===== src/rtl/ray_dir_gen_pkg.sv =====
`default_nettype none
// ============================================================================
// Module  : ray_dir_gen_pkg
// Brief   : Shared FP27 format constants and scanner FSM state type.
// Revision: 1.0 - initial release
// ============================================================================
package ray_dir_gen_pkg;

    localparam int c_FP_W     = 27;
    localparam int c_EXP_W    = 8;
    localparam int c_MAN_W    = 18;
    localparam int c_SIGN_BIT = 26;
    localparam int c_EXP_MSB  = 25;
    localparam int c_EXP_LSB  = 18;
    localparam int c_MAN_MSB  = 17;

    localparam logic [c_FP_W-1:0]  c_FP_ZERO = '0;
    localparam logic [c_EXP_W-1:0] c_FP_BIAS = 8'd127;

    typedef enum logic [1:0] {
        IDLE  = 2'd0,
        RUN   = 2'd1,
        DRAIN = 2'd2
    } state_t;

endpackage
`default_nettype wire


===== src/rtl/ray_dir_gen_int_to_fp27.sv =====
`default_nettype none
// ============================================================================
// Module  : int_to_fp27
// Brief   : Exact signed-integer to FP27 conversion with leading-one detect.
// Revision: 1.0 - initial release
// ============================================================================
module int_to_fp27
    import ray_dir_gen_pkg::*;
#(
    parameter int COORD_W = 12
) (
    input  logic signed [COORD_W-1:0] i_val,
    output logic        [c_FP_W-1:0]  o_fp
);

    localparam int c_P_W = $clog2(COORD_W);

    logic [COORD_W-1:0] w_mag;
    logic [c_P_W-1:0]   w_lead;
    logic [COORD_W-2:0] w_frac;
    logic [c_MAN_W-1:0] w_man;

    always_comb begin
        w_mag  = i_val[COORD_W-1] ? COORD_W'(-i_val) : COORD_W'(i_val);
        w_lead = '0;
        for (int i = 0; i < COORD_W; i++) begin
            if (w_mag[i]) w_lead = c_P_W'(i);
        end
        // Shift the leading one out of the top so the remaining bits are the fraction
        w_frac = (COORD_W-1)'(w_mag << (c_P_W'(COORD_W-1) - w_lead));
    end

    generate
        if (COORD_W-1 < c_MAN_W) begin : g_man_pad
            assign w_man = {w_frac, {(c_MAN_W-COORD_W+1){1'b0}}};
        end else begin : g_man_trunc
            assign w_man = w_frac[COORD_W-2 -: c_MAN_W];
        end
    endgenerate

    always_comb begin
        o_fp = c_FP_ZERO;
        if (w_mag != '0) begin
            o_fp[c_SIGN_BIT]          = i_val[COORD_W-1];
            o_fp[c_EXP_MSB:c_EXP_LSB] = c_FP_BIAS + c_EXP_W'(w_lead);
            o_fp[c_MAN_MSB:0]         = w_man;
        end
    end

endmodule
`default_nettype wire


===== src/rtl/ray_dir_gen.sv =====
`default_nettype none
// ============================================================================
// Module  : ray_dir_gen
// Brief   : Frame pixel scanner emitting camera-space ray directions (FP27).
// Revision: 1.0 - initial release
// ============================================================================
module ray_dir_gen
    import ray_dir_gen_pkg::*;
#(
    parameter int                WIDTH    = 640,
    parameter int                HEIGHT   = 480,
    parameter int                COORD_W  = 12,
    parameter logic [c_FP_W-1:0] FOCAL_FP = 27'h2200000
) (
    input  logic               i_clk,
    input  logic               i_rst_n,
    input  logic               i_start,
    input  logic               i_ready,
    output logic               o_valid,
    output logic [c_FP_W-1:0]  o_dir_x,
    output logic [c_FP_W-1:0]  o_dir_y,
    output logic [c_FP_W-1:0]  o_dir_z,
    output logic [COORD_W-1:0] o_pix_x,
    output logic [COORD_W-1:0] o_pix_y,
    output logic               o_last,
    output logic               o_busy
);

    localparam logic        [COORD_W-1:0] c_X_MAX  = COORD_W'(WIDTH-1);
    localparam logic        [COORD_W-1:0] c_Y_MAX  = COORD_W'(HEIGHT-1);
    localparam logic signed [COORD_W-1:0] c_HALF_W = COORD_W'(WIDTH/2);
    localparam logic signed [COORD_W-1:0] c_HALF_H = COORD_W'(HEIGHT/2);

    state_t                     r_state;
    logic        [COORD_W-1:0]  r_cnt_x;
    logic        [COORD_W-1:0]  r_cnt_y;

    logic                       r_s0_valid;
    logic                       r_s0_last;
    logic signed [COORD_W-1:0]  r_s0_off_x;
    logic signed [COORD_W-1:0]  r_s0_off_y;
    logic        [COORD_W-1:0]  r_s0_pix_x;
    logic        [COORD_W-1:0]  r_s0_pix_y;

    logic                       r_valid;
    logic                       r_last;
    logic        [c_FP_W-1:0]   r_dir_x;
    logic        [c_FP_W-1:0]   r_dir_y;
    logic        [c_FP_W-1:0]   r_dir_z;
    logic        [COORD_W-1:0]  r_pix_x;
    logic        [COORD_W-1:0]  r_pix_y;

    logic                       w_adv;
    logic                       w_issue;
    logic                       w_done;
    logic                       w_iss_last;
    logic        [COORD_W-1:0]  w_iss_x;
    logic        [COORD_W-1:0]  w_iss_y;
    logic        [COORD_W-1:0]  w_nxt_x;
    logic        [COORD_W-1:0]  w_nxt_y;
    logic        [c_FP_W-1:0]   w_fp_x;
    logic        [c_FP_W-1:0]   w_fp_y;

    // The whole pipe moves only when the output slot is empty or being taken
    assign w_adv      = !r_valid || i_ready;
    assign w_issue    = w_adv && ((r_state == IDLE && i_start) || r_state == RUN);
    assign w_done     = (r_state == DRAIN) && r_valid && i_ready && r_last;
    assign w_iss_x    = (r_state == RUN) ? r_cnt_x : '0;
    assign w_iss_y    = (r_state == RUN) ? r_cnt_y : '0;
    assign w_iss_last = (w_iss_x == c_X_MAX) && (w_iss_y == c_Y_MAX);
    assign w_nxt_x    = (w_iss_x == c_X_MAX) ? '0 : w_iss_x + 1'b1;
    assign w_nxt_y    = (w_iss_x == c_X_MAX) ? w_iss_y + 1'b1 : w_iss_y;

    int_to_fp27 #(.COORD_W(COORD_W)) u_cvt_x (.i_val(r_s0_off_x), .o_fp(w_fp_x));
    int_to_fp27 #(.COORD_W(COORD_W)) u_cvt_y (.i_val(r_s0_off_y), .o_fp(w_fp_y));

    always_ff @(posedge i_clk or negedge i_rst_n) begin
        if (!i_rst_n) begin
            r_state    <= IDLE;
            r_cnt_x    <= '0;
            r_cnt_y    <= '0;
            r_s0_valid <= 1'b0;
            r_s0_last  <= 1'b0;
            r_s0_off_x <= '0;
            r_s0_off_y <= '0;
            r_s0_pix_x <= '0;
            r_s0_pix_y <= '0;
            r_valid    <= 1'b0;
            r_last     <= 1'b0;
            r_dir_x    <= '0;
            r_dir_y    <= '0;
            r_dir_z    <= '0;
            r_pix_x    <= '0;
            r_pix_y    <= '0;
        end else begin
            if (w_issue) begin
                r_cnt_x <= w_iss_last ? '0 : w_nxt_x;
                r_cnt_y <= w_iss_last ? '0 : w_nxt_y;
                r_state <= w_iss_last ? DRAIN : RUN;
            end else if (w_done) begin
                r_state <= IDLE;
            end

            if (w_adv) begin
                r_s0_valid <= w_issue;
                if (w_issue) begin
                    r_s0_off_x <= $signed(w_iss_x) - c_HALF_W;
                    r_s0_off_y <= c_HALF_H - $signed(w_iss_y);
                    r_s0_pix_x <= w_iss_x;
                    r_s0_pix_y <= w_iss_y;
                    r_s0_last  <= w_iss_last;
                end
                r_valid <= r_s0_valid;
                if (r_s0_valid) begin
                    r_dir_x <= w_fp_x;
                    r_dir_y <= w_fp_y;
                    r_dir_z <= FOCAL_FP;
                    r_pix_x <= r_s0_pix_x;
                    r_pix_y <= r_s0_pix_y;
                    r_last  <= r_s0_last;
                end
            end
        end
    end

    assign o_valid = r_valid;
    assign o_last  = r_last;
    assign o_dir_x = r_dir_x;
    assign o_dir_y = r_dir_y;
    assign o_dir_z = r_dir_z;
    assign o_pix_x = r_pix_x;
    assign o_pix_y = r_pix_y;
    assign o_busy  = (r_state != IDLE);

endmodule
`default_nettype wire


===== config.mk =====
export PLATFORM = asap7
export DESIGN_NAME = ray_dir_gen
export DESIGN_NICKNAME = d
export VERILOG_FILES = /design/src/rtl/ray_dir_gen_pkg.sv /design/src/rtl/ray_dir_gen_int_to_fp27.sv /design/src/rtl/ray_dir_gen.sv
export SDC_FILE = /design/constraint.sdc
export NUM_CORES = 1
export LEC_CHECK = 0
export BUFFER_PORTS_ARGS = -buffer_cell BUFx2_ASAP7_75t_R
export CORE_MARGIN = 1.2
export CORE_UTILIZATION = 55
export CORNER = WC
export CTS_CLUSTER_DIAMETER = 20
export DETAILED_ROUTE_END_ITERATION = 7
export GPL_TIMING_DRIVEN = 0
export PLACE_DENSITY = 0.85
export SLEW_MARGIN = 15
export SYNTH_ARGS = -nofsm -noshare
export SYNTH_HDL_FRONTEND = slang
export SYNTH_HIERARCHICAL = 1
export SYNTH_MINIMUM_KEEP_SIZE = 0
export SYNTH_SLANG_ARGS = --single-unit

===== constraint.sdc =====
# times in ps, capacitances in fF
create_clock -name i_clk -period 780 [get_ports i_clk]
set_clock_uncertainty 10 [all_clocks]
set_input_delay 195 -clock i_clk [delete_from_list [all_inputs] [get_ports i_clk]]
set_output_delay 195 -clock i_clk [all_outputs]
set_load 0.5 [all_outputs]

==> impl_results.md, run 1 <==
* Fin Hold WS at roughly 67 ps
* IO buf count at 86
* Die ar. at approximately 350 um^2
* Final ANT Viol Nets at 0
* Residual DRC at 0
* Outcome: complete, no violations
* Starting Density at 0.557
* Vias per std cell at 6.85
* # H-tree levels at 4
* Routability-driven placement congestion ratio at 0.594
* Worst path arrival time at 846 ps
* CP Capture Type: flop
* CTS Hold Bufs at 0
* Slew HR at 0.573
* Layout area overhead at 18.1%
* Avg Cell Area, Syn at 0.134 um^2
* Crit Path Max Fanout at 6
* Most frequent cell after synthesis: DFFASRHQNx1
* CP Class: flop to flop
* Overall power at 1.31 mW
* Total gr overflow at 0
* Worst-margin pin slew at 137 ps
* Core area at about 260 um^2
* Synthesized flop and latch total at 150
* GR peak layer: M2
* Maximum vdd drop at 5.12 mV
* Total power per unit cell area at 7550 nW/um^2
* Pin count of the biggest net entering global routing at 65
* All-Layer GR Usage at 0.0992
* Area share of the largest cell type after synthesis at 0.387
* Dpl ws at -15.3 ps
* Min Tclk post-route at 764 ps
* Hold Fails Final Rpt at 0
* Cell taking the most area after synthesis: DFFASRHQNx1
* HP Class: primary input to asynchronous set/reset pin
* Core Rows at 60
* Die width at 18.8 um
* Placed cells at 1489
* Clock-pin slew on the worst setup and hold paths at 25 ps
* Final nets at 1423
* Total number of vias at 10600
* Total Wirelength at about 2900 um
* Synth Flop Type: DFFASRHQNx1
* Leakage power at 1930 nW
* Seq/Total Area, Yosys at 0.387
* R2R depth at 14
* Number of global-route vias before repair at between 9000 and 10000
* DP HPWL at around 2200 um
* Fmax at 1310 MHz
* GRT M2 Usage at 0.227
* M3 usage in global routing at 0.213
* Critical Path Start Type: flop
* Drt first pass iters at 7
* Tcrit/Tclk final at 0.979
* YS warnings at 34
* M4 Use GR at 0.0212
* TritonCTS clock tree: done
* Worst-Skew Late Latency at 125 ps
* Clock Sink Count at 150
* Slew Viols, Final at 0
* Synth area leaders: DFFASRHQNx1 (39%), AO21x1 (5.9%), AND2x2 (5.4%)
* Final setup fails at 0
* Max Cap Viol at 0
* Non-Filler Instances at roughly 1600
* FFs w/ async S/R, synth at 1.00
* Share of layout cells above drive strength 1 at 0.385
* Root buf cell: BUFx4
* Global-route wire length before repair at 4590 um
* Setup WS post-layout at 16.0 ps
* WL/cell at 1.88 um
* Diode count at 0
* Die Y-Extent at roughly 19 um
* Initial DRC count at 226
* Final core utilization at 0.657
* Longest Clk Path Bufs at 2
* Netlist cell types at 47
* Commonest cells post-synth: DFFASRHQNx1 (150), INVx1 (148), AO21x1 (99), AND2x2 (91), BUFx2 (91)
* # IOs at ~110
* Num CTS Buffers at 17
* CP required at 862 ps
* Netlist Area Pre-Place at about 150 um^2
* Synth Instances at 1094
## path summary, 6_finish.rpt
kind	endpoint	start	slack (ps)
max in group asynchronous	o_dir_y[14]	i_rst_n	548
worst max-delay path	o_dir_x[15]	r_s0_off_x[3]	16
worst min register to register	r_s0_off_x[4]	r_s0_off_x[4]	72
min in group i_clk	r_s0_off_x[4]	r_s0_off_x[4]	72
worst min-delay path	r_s0_pix_x[8]	i_rst_n	67
worst max register to register	o_dir_x[15]	r_s0_off_x[3]	16
## power by group
group	switching, mW	total [mW]	internal [mW]
registers	0.0260	0.273	0.247
clock network	0.0704	0.172	0.101
logic	0.421	0.866	0.444
total	0.518	1.31	0.792
## metrics by stage
step	cell area, um^2	TNS [ps]
4_1_cts	172	0
3_5_place_dp	166	-25.4
6_report	174	0
2_1_floorplan	155	0
3_3_place_gp	165	-14.3
5_1_grt	174	-0.293
## sequential cells by signal, summed over array words and instances, names as in the netlist, 2 cells and up
| name | count |
|---|---|
| o_dir_x | 27 |
| o_dir_y | 27 |
| o_pix_x | 12 |
| o_pix_y | 12 |
| r_cnt_x | 12 |
| r_cnt_y | 12 |
| r_s0_off_x | 12 |
| r_s0_off_y | 12 |
| r_s0_pix_y | 11 |
| r_s0_pix_x | 6 |
| r_state | 2 |
## layout by cell type (no fill, tap or decap), drive strengths merged, types with 32 or more instances in the layout
cell type,synthesis,routed
INV,148,156
AND4,33,33
OR3,56,56
AO21,101,101
AND2,93,93
NAND2,38,38
TIEHI,1,150
TIELO,3,41
OAI21,32,32
OA21,60,60
DFFASRHQN,150,150
BUF,131,274
## layer usage
metal / routed length (um) / vias up
M3: 1500 / 683
M1: - / 4081
M6: 0 / 2
M5: 71 / 2
M2: 1000 / 5776
M7: 1 / -
M4: 337 / 90
## kinds of logic after synthesis
family,after synthesis,share of synthesized area
buffers and inverters,279,0.129
xor gates and xnor gates,31,0.0340
DFF,150,0.387
other,4,0.00119
and+or+nand+nor,337,0.218
AOI/OAI and AO/OA,293,0.231
## what timing repair did
action | 4_1_cts | 5_1_grt
setup endpoints to repair | 6 | 21
hold endpoints to repair | 0 | 0
setup buffers | 12 | 20
gates cloned | 1 | 1
pin swaps | 3 | 10
gates resized for setup | 3 | 3
## critical path: stages, from the launching register on
cell and delay, ps:
DFFASRHQNx1 89, INVx1 25, BUFx6f 30, BUFx3 33
OR4x2 77, AND3x1 37, OR4x2 69, OA211x2 54
OR3x1 53, AO21x2 57, OR3x1 57, AO222x2 71
OAI21x1 13, AND2x2 30, AO21x1 22
## final cells by class
cell class	instances	area, um^2
buffer	128	12.1
multi-input combinational	661	71.0
clock buffer	24	4.71
timing repair buffer	122	9.94
clock inverter	8	0.700
sequential	150	56.9
fill	1308	90.5
tap	120	3.50
inverter	148	6.52
tie	191	8.35
(Power assumes the default switching activity.)
==> run 2: changes to the inputs <==
--- a/config.mk
+++ b/config.mk
@@ -6,6 +6,7 @@
 export NUM_CORES = 1
 export LEC_CHECK = 0
 export BUFFER_PORTS_ARGS = -buffer_cell BUFx2_ASAP7_75t_R
+export CORE_ASPECT_RATIO = 1.2
 export CORE_MARGIN = 1.2
 export CORE_UTILIZATION = 55
 export CORNER = WC
==> run 2 against run 1 <==
  * Cell count grew 0.13%
  * Register-to-register slack got worse by 5 ps
  * Core utilization is 0.82 points higher
  * Non-clock buffer count down 8
  * Critical endpoint is now o_dir_y[17]
  * Largest power group unchanged
  * Highest routed layer is now M5
==> impl_results.md, run 2 (synthesis gave the netlist of run 1 again) <==
* Slew HR at 0.551 (was 0.573)
* Final ANT Viol Nets at 0 (unchanged)
* DP HPWL at 2220 um (was 2190 um)
* Vias per std cell at 6.84 (was 6.85)
* Global-route wire length before repair at 4610 um (was 4590 um)
* Most frequent cells in the layout: BUFx2 (198), DFFASRHQNx1 (150), TIEHIx1 (150), INVx1 (143), AO21x1 (99) (was BUFx2 (201), DFFASRHQNx1 (150), TIEHIx1 (150), INVx1 (145), AO21x1 (99))
* Post-DP Area at 166 um^2 (about the same)
* Worst r2r src: r_s0_off_y[0] (was r_s0_off_x[3])
* Max Cap Viol at 0 (unchanged)
* CP required at 864 ps (was 862 ps)
* Routability-driven placement congestion ratio at 0.591 (was 0.594)
* Dpl ws at -10.2 ps (was -15.3 ps)
* Tcrit/Tclk final at 0.986 (was 0.979)
* Layout area overhead at 18.0% (was 18.1%)
* Final setup fails at 0 (unchanged)
* Worst-margin pin slew at 144 ps (was 137 ps)
* Fmax at 1300 MHz (was 1310 MHz)
* Starting Density at 0.564 (was 0.557)
* Hold Fails Final Rpt at 0 (unchanged)
* Pin count of the biggest net entering global routing at 61 (was 65)
* Outcome: complete, no violations (unchanged)
* Critical Path Start Type: flop (unchanged)
* Residual DRC at 0 (unchanged)
* Num CTS Buffers at 17 (unchanged)
* Die width at 17.3 um (was 18.8 um)
* Slew Viols, Final at 0 (unchanged)
* Final nets at 1415 (was 1423)
* WL/cell at 1.87 um (was 1.88 um)
* Crit Path Max Fanout at 9 (was 6)
* Overall power at 1.29 mW (was 1.31 mW)
* Clock-pin slew on the worst setup and hold paths at 25 ps (about the same)
* Worst-Skew Late Latency at 128 ps (was 125 ps)
* Initial DRC count at 261 (was 226)
* Final core utilization at 0.666 (was 0.657)
* Core area at 261 um^2 (was 264 um^2)
* Total number of vias at 10600 (about the same)
* Root buf cell: BUFx4 (unchanged)
* Non-Filler Instances at 1554 (was 1552)
* Number of global-route vias before repair at 9474 (was 9326)
* TritonCTS clock tree: done (unchanged)
* Die ar. at 352 um^2 (about the same)
* Worst flop-to-flop path endpoint: o_dir_y[17] (was o_dir_x[15])
* Drt first pass iters at 4 (was 7)
* Maximum vdd drop at 2.97 mV (was 5.12 mV)
* Longest Clk Path Bufs at 2 (unchanged)
* Total Wirelength at 2900 um (was 2910 um)
* R2R depth at 16 (was 14)
* Total gr overflow at 0 (unchanged)
* Clock Sink Count at 150 (unchanged)
* Most common cell after layout, fill and taps aside: BUFx2 (unchanged)
* Worst setup startpoint: r_s0_off_y[0] (was r_s0_off_x[3])
* RSZ-0062 raised after global routing: yes
* CP Capture Type: flop (unchanged)
* IO buf count at 86 (unchanged)
* HP Class: primary input to asynchronous set/reset pin (unchanged)
* Die Y-Extent at 20.3 um (was 18.8 um)
* Leakage power at 1910 nW (was 1930 nW)
* R2R setup slack at 11 ps (was 16 ps)
* Fin area at 173 um^2 (was 174 um^2)
* Core Rows at 65 (was 60)
* Share of layout cells above drive strength 1 at 0.383 (was 0.385)
* CP Class: flop to flop (unchanged)
* Setup WS post-layout at 11.1 ps (was 16.0 ps)
* Placed cells at 1499 (was 1489)
* # IOs at 112 (unchanged)
* All-Layer GR Usage at 0.0992 (about the same)
* Diode count at 0 (unchanged)
* Total power per unit cell area at 7460 nW/um^2 (was 7550 nW/um^2)
* CTS Hold Bufs at 0 (unchanged)
* Min Tclk post-route at 769 ps (was 764 ps)
* Worst path arrival time at 853 ps (was 846 ps)
* # H-tree levels at 4 (unchanged)
-- run 2: cell count changes in the layout (fill, tap and decap cells not counted), sizes merged --
| cell | previous run | this run |
|---|---|---|
| CKINVDC | 0 | 2 |
| BUF | 274 | 263 |
| INV | 156 | 157 |
-- run 2: layout make-up --
class / count / area [um^2]
clock buffer: 21 / 4.10
tie: 191 / 8.35
tap: 130 / 3.79
inverter: 148 / 6.56
fill: 1311 / 87.1
multi-input combinational: 661 / 71.0
clock inverter: 11 / 1.50
timing repair buffer: 114 / 9.21
buffer: 128 / 12.1
sequential: 150 / 56.9
-- run 2: what timing repair did --
action | CTS | global route
endpoints found under the setup margin | 5 | 16
gates cloned | 0 | 1
pin swaps | 2 | 4
gates resized for setup | 2 | 5
setup buffers | 5 | 20
-- run 2: power by group --
| group | switching, mW | internal [mW] | leakage, nW |
|---|---|---|---|
| Combinational | 0.418 | 0.435 | 1470 |
| Sequential | 0.0265 | 0.247 | 333 |
| Clock | 0.0742 | 0.0917 | 102 |
-- run 2: per-layer routing --
| layer | global-route usage | routed length, um |
|---|---|---|
| M2 | 0.214 | 1010 |
| M4 | 0.0170 | 238 |
| M6 | 0 | 0 |
| M5 | 0.0285 | 85 |
| M7 | 0 | 0 |
| M3 | 0.221 | 1570 |
-- run 2: how the worst max path moves through the flow --
stage,end,slack (ps),cells past startpoint
5_1_grt,o_dir_y[17],-3,16
6_report,o_dir_y[17],11,16
4_1_cts,o_dir_x[15],0.1,16
3_5_place_dp,o_dir_y[15],-10,16
3_3_place_gp,o_dir_y[15],-8,16
2_1_floorplan,o_dir_x[15],19,16
-- run 2: metrics by stage --
step	TNS [ps]	hold slack [ps]
2_1_floorplan	0	68.2
3_3_place_gp	-11.4	71.6
3_5_place_dp	-20.3	71.1
4_1_cts	0	58.9
5_1_grt	-6.16	51.8
6_report	0	58.2
-- run 2: critical path: stages, from the launching register on --
cell,delay [ps]
DFFASRHQNx1,94
INVx2,21
BUFx6f,33
OR5x1,70
BUFx6f,35
OR4x1,64
BUFx6f,33
OR2x2,37
OA211x2,54
OA21x2,34
AO21x2,54
BUFx3,36
AOI211x1,28
OR2x2,40
AO221x1,39
AND2x2,29
AO21x1,23
==> run 3: changes to the inputs <==
==> constraint.sdc (replaced) <==
# times in ps, capacitances in fF
create_clock -name i_clk -period 690 [get_ports i_clk]
set_clock_uncertainty 10 [all_clocks]
set_input_delay 172.5 -clock i_clk [delete_from_list [all_inputs] [get_ports i_clk]]
set_output_delay 172.5 -clock i_clk [all_outputs]
set_load 0.5 [all_outputs]
==> run 3 against run 2 <==
  * Cell count rose by 3.1%
  * Clock power increased by 16%
  * The flow now finishes with violations (setup timing)
  * Global-route usage grew 0.53 points
  * Total power up 19%
  * Critical path type unchanged
  * Non-clock buffer count up 49
  * Via count grew 1.3%
  * Sequential share of layout area down 0.88 points
  * Largest cell class unchanged
  * Worst setup slack got worse by 64 ps
  * Critical path depth is 2 lower
  * Highest routed layer unchanged
==> impl_results.md, run 3 (synthesis gave the netlist of run 1 again) <==
* Most common cell after layout, fill and taps aside: BUFx2 (unchanged)
* Fin Hold WS at 35.2 ps (was 58.2 ps)
* Comb power frac at 0.676 (was 0.660)
* # IOs at 112 (unchanged)
* Setup WS post-layout at -53.1 ps (was 11.1 ps)
* WL M3 at 1660 um (was 1570 um)
* Worst r2r src: r_s0_off_x[0] (was r_s0_off_y[0])
* Post-DP Area at 167 um^2 (was 166 um^2)
* Fin area at 178 um^2 (was 173 um^2)
* Final core utilization at 0.684 (was 0.666)
* Critical Path Start Type: flop (unchanged)
* Fmax at 1350 MHz (was 1300 MHz)
* Tcrit/Tclk final at 1.08 (was 0.986)
* Maximum vdd drop at 3.46 mV (was 2.97 mV)
* Filler Cells Inserted at 1273 (was 1311)
* Diode count at 0 (unchanged)
* Core Rows at 65 (unchanged)
* Starting Density at 0.564 (unchanged)
* Clk network pwr share at 0.124 (was 0.128)
* Placed cells at 1499 (unchanged)
* HP Class: primary input to asynchronous set/reset pin (unchanged)
* Hold Fails Final Rpt at 0 (unchanged)
* Worst-margin pin slew at 139 ps (was 144 ps)
* Die width at 17.3 um (unchanged)
* Failing checks: setup timing
* Total number of vias at 10800 (was 10600)
* DP HPWL at 2200 um (was 2220 um)
* CP Capture Type: flop (unchanged)
* CP endpoint: o_dir_x[15] (was o_dir_y[17])
* Drt first pass iters at 4 (unchanged)
* Final setup fails at 30 (was 0)
* # H-tree levels at 4 (unchanged)
* CP required at 776 ps (was 864 ps)
* TritonCTS clock tree: done (unchanged)
* Non-Filler Instances at 1602 (was 1554)
* Worst-Skew Late Latency at 128 ps (about the same)
* Routability-driven placement congestion ratio at 0.585 (was 0.591)
* R2R setup slack at -53 ps (was 11 ps)
* Residual DRC at 0 (unchanged)
* Vias per std cell at 6.73 (was 6.84)
* Die ar. at 352 um^2 (unchanged)
* Outcome: finished with violations (was complete, no violations)
* Total Wirelength at 3020 um (was 2900 um)
* Layout area overhead at 21.2% (was 18.0%)
* IO buf count at 86 (unchanged)
* Total power per unit cell area at 8660 nW/um^2 (was 7460 nW/um^2)
* Switching Share at 0.392 (was 0.401)
* Min Tclk post-route at 743 ps (was 769 ps)
* Seq pwr share at 0.200 (was 0.211)
* Worst setup startpoint: r_s0_off_x[0] (was r_s0_off_y[0])
* M4 wire length at 277 um (was 238 um)
* Pin count of the biggest net entering global routing at 62 (was 61)
* Clock Sink Count at 150 (unchanged)
* Initial DRC count at 270 (was 261)
* Most frequent cells in the layout: BUFx2 (227), DFFASRHQNx1 (150), TIEHIx1 (150), INVx1 (139), AO21x1 (97) (was BUFx2 (198), DFFASRHQNx1 (150), TIEHIx1 (150), INVx1 (143), AO21x1 (99))
* Root buf cell: BUFx4 (unchanged)
* CP Class: flop to flop (unchanged)
* Max Cap Viol at 0 (unchanged)
* Leakage power at 2030 nW (was 1910 nW)
* Final nets at 1464 (was 1415)
* M2 wire length at 994 um (was 1010 um)
* Sum Neg Setup Slack at -1000 ps (was 0 ps)
* Number of global-route vias before repair at 9878 (was 9474)
* Worst path arrival time at 829 ps (was 853 ps)
* Core area at 261 um^2 (unchanged)
* All-Layer GR Usage at 0.104 (was 0.0992)
* Longest Clk Path Bufs at 2 (unchanged)
* RSZ-0062 raised after global routing: yes (unchanged)
* Int Power at 936 uW (was 774 uW)
* Total gr overflow at 0 (unchanged)
* Die Y-Extent at 20.3 um (unchanged)
* WL/cell at 1.89 um (was 1.87 um)
* Share of layout cells above drive strength 1 at 0.407 (was 0.383)
* Clock-pin slew on the worst setup and hold paths at 24 ps (was 25 ps)
* Final ANT Viol Nets at 0 (unchanged)
* Slew HR at 0.567 (was 0.551)
* Global-route wire length before repair at 4820 um (was 4610 um)
* Crit Path Max Fanout at 5 (was 9)
* Worst flop-to-flop path endpoint: o_dir_x[15] (was o_dir_y[17])
* Num CTS Buffers at 17 (unchanged)
* Psw at 606 uW (was 519 uW)
* Slew Viols, Final at 0 (unchanged)
* R2R depth at 14 (was 16)
[run 3: changes by cell type in the layout (fill, tap and decap cells not counted), moves of 3 or more]
cell,before,now
BUFx2,198,227
BUFx6f,12,24
BUFx3,7,17
AND2x2,91,86
AND2x4,2,7
INVx2,4,9
INVx1,143,139
INVx3,4,0
BUFx10,17,20
[run 3: worst min path at each step]
stage,cells past startpoint,slack (ps),to,start
floorplan,1,68,o_dir_z[21],o_dir_z[21]
global placement,1,72,o_dir_z[21],o_dir_z[21]
detailed placement,1,73,r_s0_off_x[4],r_s0_off_x[4]
CTS,1,35,o_dir_x[21],i_rst_n
global route,1,27,o_dir_x[20],i_rst_n
finish,1,35,o_dir_x[20],i_rst_n
[run 3: final cells by class]
| type | count | area, um^2 | share of cell area |
|---|---|---|---|
| Multi-Input combinational cell | 661 | 71.4 | 0.400 |
| Buffer | 125 | 11.9 | 0.0665 |
| Clock inverter | 7 | 0.700 | 0.00393 |
| Sequential cell | 150 | 56.9 | 0.319 |
| Tie cell | 191 | 8.35 | 0.0469 |
| Inverter | 148 | 6.60 | 0.0370 |
| Tap cell | 130 | 3.79 | 0.0213 |
| Timing Repair Buffer | 166 | 14.1 | 0.0793 |
| Clock buffer | 24 | 4.61 | 0.0258 |
[run 3: worst max-delay path: stages (launching register included)]
cell	delay [ps]
DFFASRHQNx1	88
INVx1	31
BUFx3	42
OR4x2	79
AND3x1	37
OR4x2	71
OA211x2	54
OR3x1	48
AO21x2	53
BUFx12f	36
AND2x4	29
AO222x2	64
OAI21x1	13
AND2x2	30
AO21x1	22
[run 3: metal layers]
layer	global-route usage	up-vias	share of wire
M4	0.0230	110	0.092
M5	0.0271	0	0.029
M2	0.220	5847	0.33
M3	0.235	659	0.55
M6	0	0	0
M1	-	4162	-
M7	0	-	0
[run 3: per-stage QoR]
stage	worst slack, ps	power (mW)
2_1_floorplan	-68.8	1.11
6_report	-53.1	1.54
3_5_place_dp	-98.0	1.26
5_1_grt	-67.2	1.60
3_3_place_gp	-90.6	1.25
4_1_cts	-62.2	1.51
[run 3: timing repair]
| action | 4_1_cts | 5_1_grt |
|---|---|---|
| cloned | 1 | 0 |
| hold endpoints to repair | 0 | 0 |
| setup buffers | 50 | 27 |
| gates resized for setup | 23 | 15 |
| hold buffers | 0 | 0 |
| setup endpoints to repair | 36 | 34 |
| pin swaps | 22 | 28 |
[run 3: power groups by stage]
| stage | combinational [mW] | clock (mW) | sequential, mW |
|---|---|---|---|
| finish | 1.04 | 0.192 | 0.309 |
| global route | 1.09 | 0.201 | 0.312 |
| CTS | 1.01 | 0.193 | 0.309 |
| detailed placement | 0.947 | 0 | 0.313 |
| global placement | 0.934 | 0 | 0.312 |
| floorplan | 0.799 | 0 | 0.308 |
